[config.mk]
export PLATFORM = asap7
export DESIGN_NAME = group_enable_ctrl
export DESIGN_NICKNAME = d
export VERILOG_FILES = /design/src/rtl/lib_arbiter_pkg.sv /design/src/rtl/rr_find_first.sv /design/src/rtl/group_enable_ctrl.sv
export SDC_FILE = /design/constraint.sdc
export NUM_CORES = 1
export LEC_CHECK = 0
export BUFFER_PORTS_ARGS = -buffer_cell BUFx2_ASAP7_75t_R
export CORE_ASPECT_RATIO = 0.8
export CORE_UTILIZATION = 50
export CORNER = WC
export CTS_CLUSTER_SIZE = 30
export DETAILED_ROUTE_END_ITERATION = 8
export GPL_ROUTABILITY_DRIVEN = 0
export PLACE_DENSITY = 0.79
export SETUP_SLACK_MARGIN = 10.0
export SYNTH_ARGS = -nofsm -noshare
export SYNTH_HDL_FRONTEND = slang
export SYNTH_SLANG_ARGS = --single-unit
[constraint.sdc]
# times in ps, capacitances in fF
create_clock -name clk_i -period 1700 [get_ports clk_i]
set_input_delay 340 -clock clk_i [delete_from_list [all_inputs] [get_ports clk_i]]
set_output_delay 340 -clock clk_i [all_outputs]
set_load 2 [all_outputs]
[src/rtl/lib_arbiter_pkg.sv]
// Shared types and defaults for the pixel-group enable arbiter.
// Linear group index is idx = row*cols + col.
package lib_arbiter_pkg;

  typedef enum logic [1:0] {IDLE, HOLD, GAP} state_t;

  localparam int GRP_ROWS_DEF = 8;
  localparam int GRP_COLS_DEF = 8;
  localparam int GRP_ADD_DEF  = 3;
  localparam int TIMEOUT_DEF  = 255;

  function automatic void idx_to_rowcol(input int idx, input int cols,
                                        output int row, output int col);
    row = idx / cols;
    col = idx % cols;
  endfunction

endpackage

[src/rtl/rr_find_first.sv]
// Round-robin first-set search: the request vector is doubled so that a
// single low-to-high priority scan starting at ptr naturally wraps.
module rr_find_first #(
  parameter int N  = 64,
  parameter int IW = $clog2(N)
) (
  input  logic [N-1:0]  req,
  input  logic [IW-1:0] ptr,
  output logic          found,
  output logic [IW-1:0] idx
);

  logic [2*N-1:0] masked;
  logic [IW:0]    pos;

  always_comb begin
    masked = '0;
    for (int j = 0; j < 2*N; j++) begin
      masked[j] = (j >= int'(ptr)) ? req[j % N] : 1'b0;
    end
  end

  // Scan high-to-low so the lowest set bit at or above ptr wins.
  always_comb begin
    pos = '0;
    for (int j = 2*N-1; j >= 0; j--) begin
      if (masked[j]) pos = (IW+1)'(j);
    end
  end

  assign found = |req;
  assign idx   = (pos >= (IW+1)'(N)) ? IW'(pos - (IW+1)'(N)) : IW'(pos);

endmodule

[src/rtl/group_enable_ctrl.sv]
// Upper-level responder: grants one pixel group at a time round-robin,
// holds the grant until release or watchdog expiry, then inserts one gap cycle.
module group_enable_ctrl
  import lib_arbiter_pkg::*;
#(
  parameter int GRP_ROWS = GRP_ROWS_DEF,
  parameter int GRP_COLS = GRP_COLS_DEF,
  parameter int GRP_ADD  = GRP_ADD_DEF,
  parameter int TIMEOUT  = TIMEOUT_DEF
) (
  input  logic                               clk_i,
  input  logic                               reset_i,
  input  logic [GRP_ROWS-1:0][GRP_COLS-1:0]  req_i,
  input  logic                               grp_release_i,
  output logic [GRP_ROWS-1:0][GRP_COLS-1:0]  enable_o,
  output logic [GRP_ADD-1:0]                 x_add_o,
  output logic [GRP_ADD-1:0]                 y_add_o,
  output logic                               active_o,
  output logic                               timeout_o
);

  localparam int N  = GRP_ROWS * GRP_COLS;
  localparam int IW = $clog2(N);
  localparam logic [15:0] WD_MAX = 16'(TIMEOUT);

  state_t          state;
  logic [N-1:0]    req_flat;
  logic [N-1:0]    en;
  logic [IW-1:0]   ptr;
  logic [IW-1:0]   cur;
  logic [IW-1:0]   win;
  logic            found;
  logic [15:0]     wd;
  logic [GRP_ADD-1:0] win_x;
  logic [GRP_ADD-1:0] win_y;

  assign req_flat = req_i;
  assign enable_o = en;

  rr_find_first #(.N(N), .IW(IW)) u_find (
    .req   (req_flat),
    .ptr   (ptr),
    .found (found),
    .idx   (win)
  );

  always_comb begin
    int r, c;
    idx_to_rowcol(int'(win), GRP_COLS, r, c);
    win_y = GRP_ADD'(r);
    win_x = GRP_ADD'(c);
  end

  always_ff @(posedge clk_i) begin
    if (!reset_i) begin
      state     <= IDLE;
      en        <= '0;
      x_add_o   <= '0;
      y_add_o   <= '0;
      active_o  <= 1'b0;
      timeout_o <= 1'b0;
      ptr       <= '0;
      cur       <= '0;
      wd        <= '0;
    end else begin
      timeout_o <= 1'b0;
      case (state)
        IDLE: if (found) begin
          state    <= HOLD;
          en       <= N'(1) << win;
          x_add_o  <= win_x;
          y_add_o  <= win_y;
          active_o <= 1'b1;
          cur      <= win;
          wd       <= '0;
        end
        HOLD: begin
          // Release takes precedence; timeout flag only when the watchdog alone fired.
          if (grp_release_i || wd == WD_MAX) begin
            state     <= GAP;
            en        <= '0;
            active_o  <= 1'b0;
            timeout_o <= !grp_release_i;
            ptr       <= (cur == IW'(N-1)) ? '0 : cur + 1'b1;
          end else begin
            wd <= wd + 16'd1;
          end
        end
        GAP:     state <= IDLE;
        default: state <= IDLE;
      endcase
    end
  end

endmodule

==> flow_summary_export.csv, run 1 <==
group,metric,value,unit
global_routing,grt_max_degree,46,
detailed_routing,drt_first_iter_violations,272,
detailed_routing,m4WireLength,350,um
placed_design,dp.cells,1102,
clock_network,postCtsSetupBuffers,0,
synth,ys_seq_elements,96,
pwr,leakage,1420,nW
clock_network,cts_tree,"done",
clock_network,hold_buffers,0,
cells_and_area,num-fill-cells,1156,
floorplanning,initial_core_util,51.3,%
clock_network,cts-resized-gates,0,
detailed_routing,firstDrtPassIters,4,
detailed_routing,wl_per_cell,2.15,um
synth,synth_common_cells,"INVx1 (151), AO21x1 (110), DFFHQNx1 (96), NOR2x1 (67), BUFx2 (58)",
worst_setup_path,cp.required,1773,ps
worst_setup_path,end_kind,"register",
worst_setup_path,cp_common_cell,"AO21x1",
global_routing,grt_usage,10.8,%
worst_setup_path,crit_path_start_kind,"input port",
clock_network,htreeDepth,3,
synth,yosysSeqAreaShare,27.9,%
cells_and_area,multi_input_area,60.6,um2
sta,post-route-min-period,1293,ps
sta,fmax,773,MHz
synth,synth_area,100,um2
worst_setup_path,worstRegToRegCells,21,
clock_network,cts_buffers,9,
synth,synth_cells,934,
synth,synth.most_common_cell,"INVx1",
worst_setup_path,worstPathMaxFanout,23,
worst_hold_path,hold_class,"reg2reg",
global_routing,grt_pass1_wl,3.70,mm
sta,drv_slew,0,
clock_network,clock_sinks,96,
worst_setup_path,arrival,1366,ps
detailed_routing,drc,0,
sta,finalClockSkew,7.77,ps
sta,fin_ws,407,ps
cells_and_area,final_cells,1118,
floorplanning,core,196,um2
worst_hold_path,hold-path-endpoint,"enable_o[38]$_SDFFE_PN0P_",
clock_network,cts.clk_slew.worst_paths,45,ps
job,cap_viol_max_count,0,
worst_setup_path,critPathSlowestCell,"AOI21x1",
detailed_routing,wl_m3,991,um
sta,hold_violations,0,
detailed_routing,antenna_left,0,
sta,rsz0062_at_grt,"false",
detailed_routing,via_count,8528,
placed_design,io_buffers,138,
cells_and_area,fin_util,56.5,%
synth,yosysWarnings,1,
synth,synth_cell_type_count,32,
sta,tightest_slew,222,ps
synth,synth_fp_nets,1001,
synth,syn_avg_cell_area,0.107,um2
global_routing,grt_pass1_vias,7420,
detailed_routing,routed_via_density,7.63,
pwr,ir_drop,537,uV
sta,setup_viol,0,
cells_and_area,seqCellArea,28.0,um2
worst_setup_path,worstSetupPathType,"in2reg",
cells_and_area,n_antenna_cell,0,
worst_hold_path,min_path_cells,1,
clock_network,cts_buffer_depth,2,
sta,slew-limit-headroom,30.5,%
clock_network,cts_root_buf,"BUFx4",
floorplanning,chipWidth,17.8,um
synth,async_flop_share,0,%
detailed_routing,postRouteWirelength,2.40,mm
synth,synth-main-ff-cell,"DFFHQNx1",
pwr,finalPower,126,uW
placed_design,place_ws,313,ps
sta,hold_ws,77.0,ps
clock_network,clk_latency,97,ps
synth,yosysTopAreaCellShare,27.9,%
pwr,p_per_area,1130,nW/um2
sta,period_share,76.1,%
floorplanning,fp-row-count,46,
floorplanning,io_pins,139,
cells_and_area,stdcell_area,111,um2
worst_setup_path,cpPeakStageDelay,121,ps
cells_and_area,final_nets,1088,
detailed_routing,m2_length,982,um
floorplanning,fp.dieArea,262,um2
status,status,"finished clean",
worst_setup_path,reg2reg_slack,572,ps
worst_hold_path,hp-start,"enable_o[38]$_SDFFE_PN0P_",
cells_and_area,areaGrowthSynthToFinish,10.3,%
cells_and_area,drive_above_1_share,35.0,%
global_routing,gr-total-overflow,0,
placed_design,hpwl,1.89,mm
worst_setup_path,rr_endpoint,"enable_o[53]$_SDFFE_PN0P_",
synth,synth.top_cells.by_area,"DFFHQNx1 (28%), AO21x1 (9.6%), INVx1 (6.6%), NOR2x1 (5.8%), OA211x2 (5.2%)",
worst_setup_path,r2r_start,"ptr[5]$_SDFFE_PN0P_",
synth,yosysTopAreaCell,"DFFHQNx1",
placed_design,dpl_cell_area,108,um2
sta,final.setup.tns,0,ps
floorplanning,dieHeight,14.7,um
[power breakdown]
group	internal (mW)	leakage [nW]	switching, mW	total [mW]
Clock	0.0188	42.8	0.0184	0.0372
Sequential	0.0537	244	0.00103	0.0550
Combinational	0.0130	1130	0.0193	0.0334
Total	0.0854	1420	0.0387	0.126
[worst max-delay path by stage]
stage,from,end,cells after the start
final,req_i[57],enable_o[53]$_SDFFE_PN0P_,25
after global routing,req_i[57],enable_o[53]$_SDFFE_PN0P_,25
after CTS,req_i[57],enable_o[53]$_SDFFE_PN0P_,25
after detailed placement,req_i[57],enable_o[53]$_SDFFE_PN0P_,25
after global placement,req_i[57],enable_o[53]$_SDFFE_PN0P_,25
after floorplan,req_i[58],enable_o[21]$_SDFFE_PN0P_,27
[kinds of logic (layout without fill, tap and decap cells)]
logic type	count (synthesis)	count (layout)	share of synthesized area (%)
and+or+nand+nor	326	326	29.0
AOI/OAI and AO/OA	287	287	30.6
buffers and inverters	220	312	11.8
DFF	96	96	27.9
xor gates and xnor gates	5	5	0.799
[critical path: cells and delay by family]
family | cells | cell delay (ps)
and+or+nand+nor | 9 | 371
AOI/OAI and AO/OA | 14 | 602
buffers and inverters | 2 | 47
[metal layers]
layer | share of wire, % | track usage (%)
M7 | 0 | 0
M6 | 0 | 0
M5 | 3.1 | 2.05
M4 | 15 | 3.32
M3 | 41 | 18.5
M2 | 41 | 29.1
[flip-flops by register name (all words and copies together) (netlist names)]
signal	count
active_o	1
cur	1
enable_o	64
ptr	6
state	2
timeout_o	1
wd	16
x_add_o	2
y_add_o	3
[layout by cell type, fill, tap and decap left out, types with 43 or more instances in the layout]
master,netlist,routed
AND2x2,51,51
OA211x2,45,45
DFFHQNx1,96,96
BUFx2,58,144
NOR2x1,67,67
OR3x1,43,43
AO21x1,110,110
AND3x1,56,56
OR2x2,52,52
INVx1,151,151
[cell type report]
class                   instances  area share (%)
well taps                      92            2.42
clock inverters                 3           0.277
multi-input cells             618            54.7
inverters                     152            6.02
clock buffers                  13            1.78
repair buffers                144            9.49
flip-flops and latches         96            25.3
Note: power is estimated with default switching activity, not from simulation.
==> run 2: changes to the inputs <==
Settings changed: ABC_AREA from default to 1, PLACE_DENSITY 0.79 to 0.77.
Clock period 1700 ps to 1310 ps, I/O delays scaled along.
==> flow_summary_export.csv, run 2 <==
group,metric,value,unit
status,status,"complete, but fails checks",
status,violations,"negative setup slack",
cells_and_area,layout_common_cells,"INVx1 (270), BUFx2 (258), AOI21x1 (137), NAND2x1 (99), DFFHQNx1 (96)",
worst_setup_path,critPathTopFamily,"compound AO/OA/AOI/OAI gates",
pwr,intPower,126,uW
sta,fin_ws,-358,ps
detailed_routing,via_count,10400,
placed_design,dp.cells,1461,
clock_network,cts_buffers,9,
synth,synth-main-ff-cell,"DFFHQNx1",
global_routing,grt_usage,10.7,%
floorplanning,dieHeight,16.3,um
sta,post-route-min-period,1668,ps
cells_and_area,largest_reg_flops,64,
detailed_routing,wl_per_cell,1.90,um
synth,async_flop_share,0,%
placed_design,dpl_cell_area,142,um2
placed_design,hpwl,2.31,mm
floorplanning,chipWidth,19.8,um
global_routing,grt_max_degree,44,
worst_setup_path,crit_path_start_kind,"input port",
sta,slew-limit-headroom,19.3,%
worst_setup_path,cp_common_cell,"AO21x1",
clock_network,hold_buffers,0,
pwr,p_sw_share,35.8,%
synth,synthAdderAreaFrac,0,%
synth,synth.top_cells.by_area,"DFFHQNx1 (22%), AOI21x1 (13%), INVx1 (9.4%), NAND3x1 (8.2%), OAI21x1 (7.0%)",
synth,yosysTopAreaCell,"DFFHQNx1",
clock_network,cts.clk_slew.worst_paths,42,ps
synth,yosysWarnings,1,
synth,synth_common_cells,"INVx1 (274), AOI21x1 (137), NAND2x1 (100), DFFHQNx1 (96), OAI21x1 (76)",
floorplanning,io_pins,139,
sta,hold_violations,0,
synth,ys_seq_elements,96,
pwr,pwr-share-clk,25.8,%
synth,synth_area,127,um2
worst_setup_path,critPathSlowestCell,"OA211x2",
worst_setup_path,arrival,1737,ps
detailed_routing,antenna_left,0,
cells_and_area,final_common_cell,"INVx1",
cells_and_area,num-fill-cells,1351,
worst_hold_path,hold_class,"reg2reg",
cells_and_area,drive_above_1_share,32.4,%
synth,synth_compound_area_share,28.5,%
placed_design,place_ws,-451,ps
synth,syn_avg_cell_area,0.109,um2
floorplanning,fp.dieArea,323,um2
synth,synth_cells,1171,
sta,tightest_slew,258,ps
pwr,pwr-share-seq,36.0,%
clock_network,clk_latency,97,ps
clock_network,cts_root_buf,"BUFx4",
global_routing,grt_pass1_wl,4.54,mm
pwr,leakage,1750,nW
global_routing,gr-total-overflow,0,
sta,setup_viol,66,
sta,hold_ws,92.9,ps
worst_setup_path,cpPeakStageDelay,53,ps
pwr,ir_drop,800,uV
floorplanning,initial_core_util,51.0,%
clock_network,clock_sinks,96,
worst_setup_path,worstSetupPathType,"in2reg",
detailed_routing,postRouteWirelength,2.87,mm
pwr,p_switching,71.1,uW
synth,synth_comb_area_leader,"simple AND/OR/NAND/NOR gates",
sta,period_share,127,%
sta,finalClockSkew,8.07,ps
cells_and_area,stdcell_area,148,um2
cells_and_area,n_antenna_cell,0,
floorplanning,fp-row-count,52,
global_routing,grt_pass1_vias,9400,
worst_setup_path,end_kind,"register",
synth,yosysTopAreaCellShare,22.0,%
job,cap_viol_max_count,0,
clock_network,cts_buffer_depth,2,
placed_design,io_buffers,138,
cells_and_area,final_cells,1510,
detailed_routing,drc,0,
cells_and_area,areaGrowthSynthToFinish,16.7,%
synth,synth_fp_nets,1238,
clock_network,cts_tree,"done",
worst_setup_path,cp.required,1379,ps
sta,fmax,600,MHz
detailed_routing,routed_via_density,6.89,
sta,rsz0062_at_grt,"true",
synth,synthSimpleGateAreaFrac,33.3,%
cells_and_area,final_nets,1468,
pwr,share_comb_of_total_power,38.2,%
floorplanning,core,249,um2
worst_setup_path,crit_buf_inv,4,
synth,synth_cell_type_count,38,
sta,drv_slew,0,
detailed_routing,firstDrtPassIters,6,
synth,yosysSeqAreaShare,22.0,%
synth,synth-xor-area-share,0.378,%
clock_network,htreeDepth,3,
synth,synth.most_common_cell,"INVx1",
cells_and_area,fin_util,59.5,%
detailed_routing,drt_first_iter_violations,172,
worst_setup_path,worstPathMaxFanout,5,
pwr,p_per_area,1340,nW/um2
==> run 2: repair_timing <==
item                       in CTS  in global routing
resized for setup              21                  8
pin swaps                      25                 32
setup endpoints to repair      66                 70
setup buffers                  27                  8
==> run 2: cell families after synthesis <==
logic type,count (synthesis)
xor gates and xnor gates,3
DFF,96
AOI/OAI and AO/OA,327
and+or+nand+nor,401
buffers and inverters,344
==> run 2: worst paths after layout <==
check | startpoint | endpoint | slack [ps] | depth (start not counted)
worst max-delay path | req_i[60] | enable_o[20]$_SDFFE_PN0P_ | -358 | 43
worst min-delay path | wd[10]$_SDFFE_PN0P_ | wd[10]$_SDFFE_PN0P_ | 93 | 1
worst max register to register | ptr[0]$_SDFFE_PN0P_ | enable_o[57]$_SDFFE_PN0P_ | 145 | 40
worst min register to register | wd[10]$_SDFFE_PN0P_ | wd[10]$_SDFFE_PN0P_ | 93 | 1
==> run 2: metal layers <==
| metal | track usage (%) | routed length (um) | up-vias |
|---|---|---|---|
| M6 | 0 | 0 | 0 |
| M4 | 2.95 | 358 | 105 |
| M2 | 27.4 | 1120 | 5430 |
| M5 | 1.83 | 79 | 0 |
| M3 | 20.1 | 1310 | 690 |
| M7 | 0 | 0 | - |
| M1 | - | - | 4182 |
==> run 2: area by class of cell <==
type	instances	area [um2]	area share, %
well taps	104	3.03	2.04
flip-flops and latches	96	28.0	18.9
inverters	290	13.5	9.09
clock buffers	12	2.00	1.35
multi-input cells	731	80.2	54.0
clock inverters	4	0.656	0.442
repair buffers	273	21.1	14.2
==> run 2: stage by stage <==
| step | setup TNS, ps | total power [mW] |
|---|---|---|
| 3_3_place_gp | -28033 | 0.144 |
| 5_1_grt | -24857 | 0.205 |
| 2_1_floorplan | -20682 | 0.133 |
| 4_1_cts | -20148 | 0.196 |
| 3_5_place_dp | -28923 | 0.144 |
| 6_report | -22673 | 0.199 |
==> run 2: power groups by stage <==
stage / registers (mW) / clock network, mW / logic, mW
2_1_floorplan: 0.0743 / 0 / 0.0585
3_3_place_gp: 0.0747 / 0 / 0.0694
3_5_place_dp: 0.0747 / 0 / 0.0698
4_1_cts: 0.0717 / 0.0516 / 0.0732
5_1_grt: 0.0718 / 0.0537 / 0.0792
6_report: 0.0717 / 0.0512 / 0.0759
==> run 3: changes to the inputs <==
Settings changed: ABC_AREA 1 to default, PLACE_DENSITY 0.77 to 0.72.
==> flow_summary_export.csv, run 3 (synthesized netlist as in run 1, its figures left out) <==
group,metric,value,unit
cells_and_area,n_antenna_cell,0,
sta,finalClockSkew,6.62,ps
clock_network,cts_tree,"done",
detailed_routing,drt_first_iter_violations,224,
sta,fmax,870,MHz
clock_network,htreeDepth,3,
clock_network,cts_root_buf,"BUFx4",
worst_setup_path,worstSetupPathType,"in2reg",
worst_setup_path,cp_common_cell,"AO21x1",
detailed_routing,antenna_left,0,
cells_and_area,drive_above_1_share,35.1,%
global_routing,grt_pass1_wl,3.70,mm
cells_and_area,areaGrowthSynthToFinish,10.7,%
worst_setup_path,worstPathMaxFanout,11,
worst_setup_path,cpPeakStageDelay,89,ps
sta,final.setup.tns,0,ps
global_routing,grt_pass1_vias,7384,
clock_network,clock_sinks,96,
placed_design,hpwl,1.93,mm
sta,drv_slew,0,
worst_setup_path,critPathTopFamily,"simple AND/OR/NAND/NOR gates",
clock_network,hold_buffers,0,
clock_network,clk_latency,96,ps
job,cap_viol_max_count,0,
clock_network,cts_buffer_depth,2,
floorplanning,core,196,um2
cells_and_area,final_nets,1090,
detailed_routing,wl_per_cell,2.16,um
worst_setup_path,arrival,1216,ps
global_routing,grt_max_degree,33,
clock_network,postCtsSetupBuffers,0,
placed_design,io_buffers,138,
detailed_routing,routed_via_density,7.49,
placed_design,place_ws,69.7,ps
cells_and_area,layout_common_cells,"INVx1 (151), BUFx2 (146), AO21x1 (110), DFFHQNx1 (96), NOR2x1 (67)",
sta,setup_viol,0,
floorplanning,dieHeight,14.7,um
worst_setup_path,crit_buf_inv,3,
sta,rsz0062_at_grt,"false",
detailed_routing,firstDrtPassIters,3,
detailed_routing,drc,0,
status,status,"finished clean",
clock_network,cts-resized-gates,0,
worst_setup_path,critPathSlowestCell,"OR3x1",
clock_network,cts_buffers,9,
worst_hold_path,hold_class,"reg2reg",
detailed_routing,via_count,8387,
sta,tightest_slew,234,ps
global_routing,gr-total-overflow,0,
floorplanning,fp-row-count,46,
sta,period_share,87.7,%
floorplanning,io_pins,139,
floorplanning,fp.dieArea,262,um2
sta,slew-limit-headroom,26.7,%
sta,fin_ws,161,ps
sta,hold_violations,0,
pwr,ir_drop,810,uV
clock_network,cts.clk_slew.worst_paths,43,ps
global_routing,grt_usage,10.9,%
worst_setup_path,end_kind,"register",
detailed_routing,postRouteWirelength,2.42,mm
cells_and_area,largest_reg_flops,64,
sta,post-route-min-period,1149,ps
floorplanning,initial_core_util,51.3,%
pwr,p_per_area,1480,nW/um2
pwr,leakage,1420,nW
worst_setup_path,cp.required,1377,ps
floorplanning,chipWidth,17.8,um
cells_and_area,final_common_cell,"INVx1",
worst_setup_path,crit_path_start_kind,"input port",
-- run 3: changes by cell type in the layout (fill, tap and decap cells not counted), sizes merged, moves of 19 or more --
cell / delta
INV: -139
BUF: -126
AOI21: -118
NAND2: -70
OAI21: -67
NAND3: -65
OR2: +52
AO21: +50
OA21: +24
AO32: +22
OAI22: +20
OA211: +19
-- run 3: through the flow --
step / util (%) / power [mW] / hold WS (ps) / instances / cell area, um2
floorplan: - / 0.109 / 74.5 / 934 / 100
global placement: 55.4 / 0.117 / 77.0 / 1104 / 109
detailed placement: 55.4 / 0.117 / 77.9 / 1104 / 109
CTS: 56.7 / 0.164 / 77.7 / 1120 / 111
global route: 56.7 / 0.168 / 79.9 / 1120 / 111
finish: 56.7 / 0.164 / 76.7 / 1120 / 111
-- run 3: power by group --
group          switching (mW)  internal, mW  leakage [nW]
sequential            0.00155        0.0697           244
combinational          0.0250        0.0172          1140
clock                  0.0236        0.0259          44.6
-- run 3: final cells by class --
class                      count  area [um2]
timing repair buffer         146        10.7
sequential                    96        28.0
clock buffer                  13        2.07
inverter                     152        6.66
multi-input combinational    618        60.6
tap                           92        2.68
fill                        1166        84.7
clock inverter                 3       0.496
-- run 3: per-layer routing --
metal	up-vias	routed length, um	share of wire [%]	GRT usage (%)
M6	0	2	0.083	0
M7	-	0	0	0
M5	2	79	3.3	2.03
M1	3337	-	-	-
M2	4345	1020	42	29.1
M4	100	338	14	4.05
M3	603	985	41	18.1
-- run 3: worst paths after layout --
check,startpoint,endpoint,slack (ps),cells after the start
setup / recovery,req_i[57],enable_o[59]$_SDFFE_PN0P_,161,25
hold / removal,enable_o[8]$_SDFFE_PN0P_,enable_o[8]$_SDFFE_PN0P_,77,1
setup reg to reg,ptr[5]$_SDFFE_PN0P_,enable_o[59]$_SDFFE_PN0P_,276,19
hold reg to reg,enable_o[8]$_SDFFE_PN0P_,enable_o[8]$_SDFFE_PN0P_,77,1
-- run 3: worst register-to-register path, stage by stage (launching register included) --
cell      delay [ps]
DFFHQNx1         125
BUFx2             95
OR3x1             88
NAND2x1           22
OA211x2           56
AO221x1           52
NOR2x1            21
AO21x1            34
AOI21x1           16
OR4x1             55
AND4x1            27
OR4x1             57
AND4x1            29
OR5x1             71
AND4x1            31
NOR2x1            20
AOI22x1           26
BUFx2             55
OR3x1             91
OAI22x1           38
